File: src/rtl/panda_pkg.sv
// Shared types for the panda iterative divider: operation codes, FSM states
// and small op-decoding helpers.
package panda_pkg;

  typedef enum logic [1:0] {
    DIV  = 2'd0,
    DIVU = 2'd1,
    REM  = 2'd2,
    REMU = 2'd3
  } div_op_e;

  typedef enum logic [1:0] {
    IDLE = 2'd0,
    CALC = 2'd1,
    FIX  = 2'd2,
    DONE = 2'd3
  } div_state_e;

  function automatic logic op_is_signed(div_op_e op);
    return (op == DIV) || (op == REM);
  endfunction

  function automatic logic op_is_rem(div_op_e op);
    return (op == REM) || (op == REMU);
  endfunction

endpackage

File: src/rtl/panda_adder.sv
// Ripple-style adder/subtractor used for the restoring-division trial step.
module panda_adder #(
  parameter int unsigned Width = 33
) (
  input  logic [Width-1:0] a_i,
  input  logic [Width-1:0] b_i,
  input  logic             subtract_i,
  output logic [Width-1:0] sum_o
);

  logic [Width-1:0] b_eff;

  assign b_eff = subtract_i ? ~b_i : b_i;
  assign sum_o = a_i + b_eff + Width'(subtract_i);

endmodule

File: src/rtl/panda_divider.sv
// Iterative restoring divider: one quotient bit per cycle, signed/unsigned
// DIV/REM, with single-cycle handling of divide-by-zero and signed overflow.
module panda_divider
  import panda_pkg::*;
#(
  parameter int unsigned Width = 32
) (
  input  logic             clk_i,
  input  logic             rst_i,
  input  logic             in_valid_i,
  output logic             in_ready_o,
  input  logic [Width-1:0] operand_a_i,
  input  logic [Width-1:0] operand_b_i,
  input  logic [1:0]       op_i,
  input  logic             kill_i,
  output logic             out_valid_o,
  input  logic             out_ready_i,
  output logic [Width-1:0] result_o
);

  localparam int unsigned CntW = (Width > 1) ? $clog2(Width) : 1;

  div_state_e       state, state_next;
  div_op_e          op_in, op_q;
  logic             q_neg, r_neg;
  logic [Width-1:0] b_abs, rem, quo;
  logic [CntW-1:0]  cnt;

  logic             in_signed, a_neg, b_neg, div_zero, overflow, special;
  logic [Width-1:0] a_abs_in, b_abs_in, special_res;
  logic [Width:0]   shifted, trial;
  logic             trial_ok;
  logic [Width-1:0] rem_step, quo_step, rem_fix, quo_fix;

  // Request decode: magnitudes and corner cases on the incoming operands
  assign op_in       = div_op_e'(op_i);
  assign in_signed   = op_is_signed(op_in);
  assign a_neg       = in_signed & operand_a_i[Width-1];
  assign b_neg       = in_signed & operand_b_i[Width-1];
  assign a_abs_in    = a_neg ? -operand_a_i : operand_a_i;
  assign b_abs_in    = b_neg ? -operand_b_i : operand_b_i;
  assign div_zero    = (operand_b_i == '0);
  assign overflow    = in_signed && (operand_a_i == {1'b1, {(Width-1){1'b0}}})
                       && (operand_b_i == '1);
  assign special     = div_zero || overflow;
  assign special_res = div_zero ? (op_is_rem(op_in) ? operand_a_i : '1)
                                : (op_is_rem(op_in) ? '0 : operand_a_i);

  // Restoring step: trial subtract of |b| from the shifted partial remainder
  assign shifted = {rem, quo[Width-1]};

  panda_adder #(
    .Width(Width + 1)
  ) u_trial (
    .a_i       (shifted),
    .b_i       ({1'b0, b_abs}),
    .subtract_i(1'b1),
    .sum_o     (trial)
  );

  assign trial_ok = ~trial[Width];
  assign rem_step = trial_ok ? trial[Width-1:0] : shifted[Width-1:0];
  assign quo_step = {quo[Width-2:0], trial_ok};

  // Sign correction for the final result
  assign rem_fix = r_neg ? -rem : rem;
  assign quo_fix = q_neg ? -quo : quo;

  always_ff @(posedge clk_i) begin
    if (rst_i) state <= IDLE;
    else       state <= state_next;
  end

  always_comb begin
    state_next = state;
    case (state)
      IDLE: if (in_valid_i) state_next = special ? DONE : CALC;
      CALC: begin
        if (kill_i)                         state_next = IDLE;
        else if (cnt == CntW'(Width - 1))   state_next = FIX;
      end
      FIX:  state_next = kill_i ? IDLE : DONE;
      DONE: if (kill_i || out_ready_i) state_next = IDLE;
      default: state_next = IDLE;
    endcase
  end

  // Datapath and registered handshake outputs
  always_ff @(posedge clk_i) begin
    if (rst_i) begin
      in_ready_o  <= 1'b1;
      out_valid_o <= 1'b0;
      result_o    <= '0;
      op_q        <= DIVU;
      q_neg       <= 1'b0;
      r_neg       <= 1'b0;
      b_abs       <= '0;
      rem         <= '0;
      quo         <= '0;
      cnt         <= '0;
    end else begin
      in_ready_o  <= (state_next == IDLE);
      out_valid_o <= (state_next == DONE);
      case (state)
        IDLE: begin
          if (in_valid_i) begin
            op_q  <= op_in;
            q_neg <= a_neg ^ b_neg;
            r_neg <= a_neg;
            b_abs <= b_abs_in;
            quo   <= a_abs_in;
            rem   <= '0;
            cnt   <= '0;
            if (special) result_o <= special_res;
          end
        end
        CALC: begin
          rem <= rem_step;
          quo <= quo_step;
          cnt <= cnt + CntW'(1);
        end
        FIX: begin
          if (!kill_i) result_o <= op_is_rem(op_q) ? rem_fix : quo_fix;
        end
        default: ;
      endcase
    end
  end

endmodule

File: config.mk
export PLATFORM = ihp-sg13g2
export DESIGN_NAME = panda_divider
export DESIGN_NICKNAME = d
export VERILOG_FILES = /design/src/rtl/panda_pkg.sv /design/src/rtl/panda_adder.sv /design/src/rtl/panda_divider.sv
export SDC_FILE = /design/constraint.sdc
export NUM_CORES = 1
export LEC_CHECK = 0
export BUFFER_PORTS_ARGS = -buffer_cell sg13g2_buf_2
export CORE_MARGIN = 20
export CORE_UTILIZATION = 52
export CTS_CLUSTER_DIAMETER = 120
export DETAILED_ROUTE_END_ITERATION = 8
export GPL_ROUTABILITY_DRIVEN = 0
export GPL_TIMING_DRIVEN = 0
export PLACE_DENSITY = 0.71
export SKIP_LAST_GASP = 1
export SLEW_MARGIN = 15
export SYNTH_ARGS = -nofsm -noshare
export SYNTH_HDL_FRONTEND = slang
export SYNTH_SLANG_ARGS = --single-unit
File: constraint.sdc
create_clock -name clk_i -period 3.82 [get_ports clk_i]
set_input_delay 0.573 -clock clk_i [delete_from_list [all_inputs] [get_ports clk_i]]
set_output_delay 0.573 -clock clk_i [all_outputs]
set_load 0.02 [all_outputs]
==> metrics.yaml, run 1 <==
outcome: "finished with violations"
violations: "max-fanout violations"
min-delay-start: "result_o[17]"
cp-end-kind: "register"
max_freq_mhz: 288.9
die_h_um: 259.0
cts_buffers: 49
vias: 15940
crit_arrival_ns: 3.66
fin_crit_sh: 0.9061
holdWs_ns: 0.3012
avgRoutedWirePerCell_um: 30.03
worst_ep_required_time_ns: 4.02
pwr-share-comb: 0.146
hpwl_um: 60060
syn_inst: 2020
cts.path.max_buffers: 3
vias_per_cell: 6.568
power.internal_w: 0.003536
ys_types: 35
maxSlewHeadroom: 0.7944
postCtsHoldBufs: 0
skew_ns: 0.03525
clk_pin_slew_ns: 0.03
ctsResizeCount: 0
drtIter0Drc: 1318
path_class: "register to register"
totalPowerFinal_w: 0.004582
drt-pass1-iter-count: 5
clkPwrFrac: 0.403
swShare: 0.2280
tightest_slew_ns: 0.5155
grt_pass1_wl_um: 108800
rsz0062_at_grt: "false"
drc: 0
postCtsSetupRepairBufs: 0
portBuffers: 58
grt_usage: 0.1424
finalSetupTns_ns: 0
finalSetupViolCount: 0
seq_area_frac_synth: 0.2751
synth_flop_cell: "dfrbpq_1"
final_cell_mix: "411 x buf_1, 188 x a21oi_1, 174 x nor2_1"
timing.reg2reg.setup_slack_ns: 0.36
ys_warn_count: 1
ant_nets: 0
p_seq_frac: 0.450
insertion_delay_ns: 0.39
synthSimpleGateAreaFrac: 0.3095
power-per-cell-area_mw_per_mm2: 157.4
final_nets: 2488
ys_seq_elements: 140
cts_tree: "done"
n_antenna_cell: 0
post-route-min-period_ns: 3.461
power_switching_w: 0.001045
grt_overflow: 0
area_growth_pct: 16.79
numClockSinks: 140
grt_max_degree: 17
grt_pass1_vias: 15320
final_area_mm2: 0.02912
ir_worst_vdd_v: 0.007475
muxShareOfSynthArea: 0.02839
synth_compound_area_frac: 0.1812
antenna_found_initial: 0
critPathLaunch: "rem[1]"
p_leak_nw: 1257
drt_wl_total_um: 72890
hp-class: "register to register"
cts_max_level: 5
place_area_mm2: 0.02755
finalMaxSlewViolations: 0
placementRows: 57
avgSynthCellArea_um2: 12.34
drive_gt1_frac: 0.07664
ios: 105
die-area_mm2: 0.06706
die_w_um: 259.0
path_max_fanout: 8
drv_fanout: 1
floorplan.initialDensity: 0.5298
synth_comb_area_leader: "simple AND/OR/NAND/NOR gates"
synth-xor-area-share: 0.08385
core_area_mm2: 0.04706
drv_cap: 0
nFillCells: 2634
taps: 0
r2r-start: "rem[1]"
cp-start-kind: "register"
netlist_area_mm2: 0.02493
clk_root_buffer_cell: "buf_8"
layout_commonest_cell: "buf_1"
final-hold-violation-count: 0
-- layout make-up --
| cell class | instances | area [um2] | area share |
|---|---|---|---|
| plain buffers | 320 | 2651 | 0.09105 |
| repair buffers | 207 | 1608 | 0.05521 |
| flip-flops and latches | 140 | 6858 | 0.2356 |
| clock inverters | 12 | 65.32 | 0.002243 |
| inverters | 70 | 381.0 | 0.01309 |
| multi-input cells | 1489 | 15030 | 0.5163 |
| tie cells | 140 | 1016 | 0.03490 |
| clock buffers | 49 | 1504 | 0.05166 |
-- stage by stage --
step             util  std cells  setup slack, ns
2_1_floorplan       -       2159            1.303
3_3_place_gp   0.5624       2217           0.6452
3_5_place_dp   0.5854       2366           0.3124
4_1_cts        0.6187       2427           0.4043
5_1_grt        0.6187       2427           0.2085
6_report       0.6187       2427           0.3587
-- synthesized netlist by cell type (7+ instances only) --
master,instances,area [um2]
inv_1,70,381.0
buf_1,262,1901
or3_1,14,177.8
xnor2_1,102,1481
nand2_1,153,1110
buf_8,9,212.3
nor4_2,7,152.4
nand3_1,115,1043
nor2_2,11,119.8
xor2_1,42,609.6
or4_1,29,420.9
and3_1,12,152.4
nor2_1,174,1263
nand2b_1,40,362.9
a21oi_1,188,1706
a22oi_1,58,629.2
nor4_1,37,402.8
a21o_1,20,254.0
dfrbpq_1,140,6858
nor3_1,116,1052
or2_1,18,163.3
buf_4,17,246.8
buf_2,32,290.3
nand3b_1,15,190.5
o21ai_1,155,1406
mux2_1,39,707.6
nor2b_1,32,290.3
nand4_1,46,500.8
and2_1,22,199.6
a221oi_1,35,508.0
-- final timing paths --
kind,endpoint,cells after the start
worst max-delay path,rem[9],21
worst min-delay path,result_o[17],2
worst max register to register,rem[9],21
worst min register to register,result_o[17],2
-- state kept, by name (all words and copies together), names as in the netlist --
signal / count
b_abs: 32
cnt: 5
in_ready_o: 1
op_q: 1
out_valid_o: 1
q_neg: 1
quo: 32
r_neg: 1
rem: 32
result_o: 32
state: 2
-- per-layer routing --
metal   GRT usage  up-vias  part of all wire  wire, um
Metal4    0.01211       56             0.083      6079
Metal2     0.3216     7275              0.44     32130
Metal3     0.2407      917              0.47     33920
Metal1          -     7693                 -         -
Metal5   0.003596        -             0.010       765
-- power by group through the flow --
stage | sequential (W) | combinational (W) | clock, W
floorplan | 0.00208 | 0.000452 | 0
global placement | 0.00208 | 0.000597 | 0
detailed placement | 0.00208 | 0.000646 | 0
CTS | 0.00206 | 0.000650 | 0.00185
global route | 0.00206 | 0.000727 | 0.00193
finish | 0.00206 | 0.000671 | 0.00185
-- kinds of logic (layout without fill, tap and decap cells) --
kind of cell	after synthesis	after routing
xor+xnor	144	144
mux	39	39
buf+inv	390	658
simple gates	849	849
other cells	1	140
compound gates	457	457
flops	140	140
-- critical path, stage by stage, from the launching register on --
cell and delay, ns:
dfrbpq_1 0.17, buf_4 0.09, buf_1 0.16, inv_1 0.12
a221oi_1 0.33, o21ai_1 0.13, buf_2 0.12, a21oi_2 0.16
or4_1 0.14, buf_4 0.10, a22oi_1 0.09, buf_2 0.11
or2_1 0.11, a221oi_1 0.18, buf_4 0.15, buf_1 0.18
or2_1 0.13, buf_4 0.13, buf_8 0.09, buf_1 0.26
mux2_1 0.18, nand4_1 0.17
(Power assumes the default switching activity.)
==> inputs of run 2 (changes only) <==
- BUFFER_PORTS_ARGS: -buffer_cell sg13g2_buf_2 -> not set
- CORE_ASPECT_RATIO: not set -> 0.5
- DONT_BUFFER_PORTS: not set -> 1
- PLACE_DENSITY: 0.71 -> 0.68
==> metrics.yaml, run 2 (synthesis gave the netlist of run 1 again) <==
cts_buffers: 49
drv_cap: 0
die-area_mm2: 0.06812
violations: "max-fanout violations"
drv_fanout: 1
cp-start-kind: "register"
ant_nets: 0
fin_cells: 2369
final-hold-violation-count: 0
p_leak_nw: 1224
worstHoldPathCells: 2
final_cell_mix: "411 x buf_1, 188 x a21oi_1, 174 x nor2_1"
ios: 105
rsz0062_at_grt: "false"
holdPathEnd: "cnt[4]"
min-delay-start: "cnt[4]"
grt_max_degree: 17
outcome: "finished with violations"
finalSetupTns_ns: 0
cp_slowest_stage_delay_ns: 0.31
timing.reg2reg.setup_slack_ns: 0.17
placementRows: 40
power-per-cell-area_mw_per_mm2: 180.0
crit_chain: "buf_4 > buf_1 > inv_1 > a221oi_1 > o21ai_1 > buf_2 > a21oi_2 > or4_1 > buf_4 > a22oi_1 > buf_2 > or2_1 > a221oi_1 > buf_4 > buf_1 > or2_1 > buf_4 > buf_8 > buf_1 > buf_4 > buf_1 > a21oi_1 > nand3_1"
clk_pin_slew_ns: 0.02
reg2regPathDepth: 23
setup_ws_ns: 0.1687
ir_worst_vdd_v: 0.005270
taps: 0
antenna_found_initial: 0
ctsResizeCount: 0
grt_usage: 0.1377
post-route-min-period_ns: 3.651
hp-class: "register to register"
core_area_mm2: 0.04674
vias: 15390
drt_wl_total_um: 73310
r2r-start: "rem[1]"
r2r-end: "rem[24]"
wl_metal2_um: 33160
path_max_fanout: 8
cts_tree: "done"
nFillCells: 2659
finalSetupViolCount: 0
place_ws_ns: 0.3023
drive_gt1_frac: 0.05403
layout_commonest_cell: "buf_1"
cts.path.max_buffers: 3
cts_max_level: 5
hpwl_um: 59850
path_delay_family: "buffers and inverters"
insertion_delay_ns: 0.30
numClockSinks: 140
dp.cells: 2308
critical_path_buf_inv_count: 13
drt-pass1-iter-count: 5
max_freq_mhz: 273.9
avgRoutedWirePerCell_um: 30.95
skew_ns: 0.008372
worst-path-stages: 23
grt_overflow: 0
metal3_length_um: 34690
cp-end-kind: "register"
postCtsHoldBufs: 0
die_h_um: 194.8
timing.critical_path.mode_cell: "buf_4"
n_antenna_cell: 0
area_growth_pct: 17.56
clk_root_buffer_cell: "buf_16"
routed-wl-metal4_um: 4509
grt_pass1_wl_um: 108000
grt_pass1_vias: 14790
die_w_um: 349.7
portBuffers: 0
vias_per_cell: 6.498
cpMaxStageDelayCell: "a221oi_1"
final_nets: 2430
drtIter0Drc: 1146
drc: 0
tightest_slew_ns: 0.4293
fin_crit_sh: 0.9558
maxSlewHeadroom: 0.8288
holdWs_ns: 0.3195
postCtsSetupRepairBufs: 0
crit_arrival_ns: 3.82
path_class: "register to register"
worst_ep_required_time_ns: 3.99
finalMaxSlewViolations: 0
floorplan.initialDensity: 0.5334
==> run 2: through the flow <==
step                      total power [W]    util  area [um2]
final                            0.005275  0.6271       29310
after global routing             0.005413  0.6271       29310
after CTS                        0.005261  0.6271       29310
after detailed placement         0.002709  0.5781       27020
after global placement           0.002671  0.5550       25940
after floorplan                  0.002528       -       25940
==> run 2: final cells by class <==
| class | instances | area (um2) | area share |
|---|---|---|---|
| Buffer | 320 | 2651 | 0.09045 |
| Clock buffer | 49 | 2223 | 0.07584 |
| Clock inverter | 12 | 65.32 | 0.002229 |
| Inverter | 70 | 381.0 | 0.01300 |
| Multi-Input combinational cell | 1489 | 15030 | 0.5129 |
| Sequential cell | 140 | 6858 | 0.2340 |
| Tie cell | 140 | 1016 | 0.03467 |
| Timing Repair Buffer | 149 | 1081 | 0.03690 |
==> run 2: metal layers <==
metal   global-route usage  share of wire  vias to the layer above
Metal3              0.2389           0.47                      765
Metal5            0.004842          0.013                        -
Metal2              0.3118           0.45                     7011
Metal1                   -              -                     7576
Metal4            0.001673          0.062                       42
==> run 2: worst max-delay path by stage <==
| stage | end | start | slack (ns) |
|---|---|---|---|
| floorplan | result_o[10] | operand_b_i[1] | 1.30 |
| global placement | result_o[25] | operand_a_i[3] | 0.78 |
| detailed placement | rem[24] | rem[1] | 0.30 |
| CTS | rem[24] | rem[1] | 0.26 |
| global route | rem[24] | rem[1] | 0.03 |
| finish | rem[24] | rem[1] | 0.17 |
==> run 2: worst reg2reg max path: stages, from the launching register on <==
cell      delay [ns]
dfrbpq_1        0.17
buf_4           0.09
buf_1           0.16
inv_1           0.11
a221oi_1        0.31
o21ai_1         0.15
buf_2           0.13
a21oi_2         0.14
or4_1           0.14
buf_4           0.12
a22oi_1         0.07
buf_2           0.10
or2_1           0.11
a221oi_1        0.19
buf_4           0.16
buf_1           0.19
or2_1           0.14
buf_4           0.13
buf_8           0.09
buf_1           0.21
buf_4           0.18
buf_1           0.19
a21oi_1         0.14
nand3_1         0.07
==> run 2: where the power goes <==
group	switching (W)	internal [W]
clock network	0.000693	0.00187
registers	0.00000952	0.00206
logic	0.000425	0.000225
==> inputs of run 3 (changes only) <==
- CORE_MARGIN: 20 -> not set
- CTS_CLUSTER_SIZE: not set -> 7
==> metrics.yaml, run 3 (synthesis gave the netlist of run 1 again) <==
rsz0062_at_grt: "false"
finalSetupViolCount: 0
r2r-end: "rem[24]"
totalPowerFinal_w: 0.005265
drt_wl_total_um: 73230
final_util: 0.6271
cp_slowest_stage_delay_ns: 0.27
grt_max_degree: 17
p_seq_frac: 0.392
ctsResizeCount: 0
max_freq_mhz: 280.9
cp-end-kind: "register"
cts_max_level: 5
fin_cells: 2369
antenna_found_initial: 0
postCtsHoldBufs: 0
die_w_um: 344.7
vias_per_cell: 6.498
path_class: "register to register"
r2r-start: "rem[1]"
post-route-min-period_ns: 3.560
ios: 105
reg2regPathDepth: 23
crit_arrival_ns: 3.73
finalSetupTns_ns: 0
grt_usage: 0.1459
postCtsSetupRepairBufs: 0
cts_buffers: 49
final_cell_mix: "411 x buf_1, 188 x a21oi_1, 174 x nor2_1"
grt_pass1_vias: 14990
floorplan.initialDensity: 0.5334
avgRoutedWirePerCell_um: 30.91
violations: "max-fanout violations"
drtIter0Drc: 1298
power_switching_w: 0.001117
drive_gt1_frac: 0.05403
tightest_slew_ns: 0.4241
final_nets: 2430
hp-class: "register to register"
portBuffers: 0
numClockSinks: 140
final-hold-violation-count: 0
ir_worst_vdd_v: 0.007385
outcome: "finished with violations"
clk_pin_slew_ns: 0.02
cts.path.max_buffers: 3
layout_commonest_cell: "buf_1"
min-delay-start: "cnt[3]"
finalMaxSlewViolations: 0
drv_cap: 0
drv_fanout: 1
swShare: 0.2122
core_area_mm2: 0.04674
clkPwrFrac: 0.483
cts_tree: "done"
power-per-cell-area_mw_per_mm2: 179.6
area_growth_pct: 17.56
vias: 15390
critPathLaunch: "rem[1]"
power.internal_w: 0.004146
worst_ep_required_time_ns: 3.99
timing.critical_path.mode_cell: "buf_4"
n_antenna_cell: 0
timing.reg2reg.setup_slack_ns: 0.26
clk_root_buffer_cell: "buf_16"
hpwl_um: 60010
cp-start-kind: "register"
fin_crit_sh: 0.9318
drc: 0
insertion_delay_ns: 0.30
cpMaxStageDelayCell: "a221oi_1"
ant_nets: 0
path_max_fanout: 8
drt-pass1-iter-count: 5
p_leak_nw: 1237
grt_pass1_wl_um: 109300
die_h_um: 189.8
endpoint: "rem[24]"
grt_overflow: 0
crit_chain: "buf_4 > buf_1 > inv_1 > a221oi_1 > o21ai_1 > buf_2 > a21oi_2 > or4_1 > buf_4 > a22oi_1 > buf_2 > or2_1 > a221oi_1 > buf_4 > buf_1 > or2_1 > buf_4 > buf_8 > buf_1 > buf_4 > buf_1 > a21oi_1 > nand3_1"
dp.cells: 2308
skew_ns: 0.008409
die-area_mm2: 0.06542
maxSlewHeadroom: 0.8308
placementRows: 40
pwr-share-comb: 0.124
taps: 0
[run 3: cell counts in the layout (fill, tap and decap cells not counted)]
Identical to the previous run, type by type.
[run 3: worst min-delay path by stage]
stage / cells past startpoint / slack, ns / end
3_3_place_gp: 2 / 0.30 / cnt[3]
6_report: 2 / 0.32 / cnt[3]
4_1_cts: 2 / 0.32 / cnt[4]
2_1_floorplan: 2 / 0.29 / cnt[3]
5_1_grt: 2 / 0.34 / cnt[4]
3_5_place_dp: 2 / 0.31 / cnt[4]
[run 3: metrics by stage]
stage | setup WS (ns) | cell area, um2 | hold slack [ns]
CTS | 0.3265 | 29310 | 0.3163
global placement | 0.7944 | 25940 | 0.3030
finish | 0.2603 | 29310 | 0.3204
floorplan | 1.303 | 25940 | 0.2875
detailed placement | 0.3392 | 27020 | 0.3107
global route | 0.04711 | 29310 | 0.3353
[run 3: routing by layer]
metal | share of wire | GRT usage | wire length (um)
Metal2 | 0.45 | 0.3233 | 33020
Metal3 | 0.48 | 0.2563 | 35050
Metal4 | 0.063 | 0.006675 | 4587
Metal5 | 0.0080 | 0.002736 | 583
[run 3: final cells by class]
class | instances | area [um2]
timing repair buffer | 149 | 1081
inverter | 70 | 381.0
sequential | 140 | 6858
clock inverter | 12 | 65.32
fill | 2586 | 17430
multi-input combinational | 1489 | 15030
buffer | 320 | 2651
tie | 140 | 1016
clock buffer | 49 | 2223
[run 3: power groups by stage]
stage / combinational, W / clock, W / sequential (W)
after global routing: 0.000716 / 0.00263 / 0.00207
after CTS: 0.000636 / 0.00255 / 0.00207
after floorplan: 0.000452 / 0 / 0.00208
final: 0.000654 / 0.00255 / 0.00207
after global placement: 0.000594 / 0 / 0.00208
after detailed placement: 0.000631 / 0 / 0.00208
[run 3: worst max-delay path, delay by kind of cell, from the launching register on]
family	cells	cell delay, ns
compound gates	6	0.94
buf+inv	13	1.85
flops	1	0.17
simple gates	4	0.47
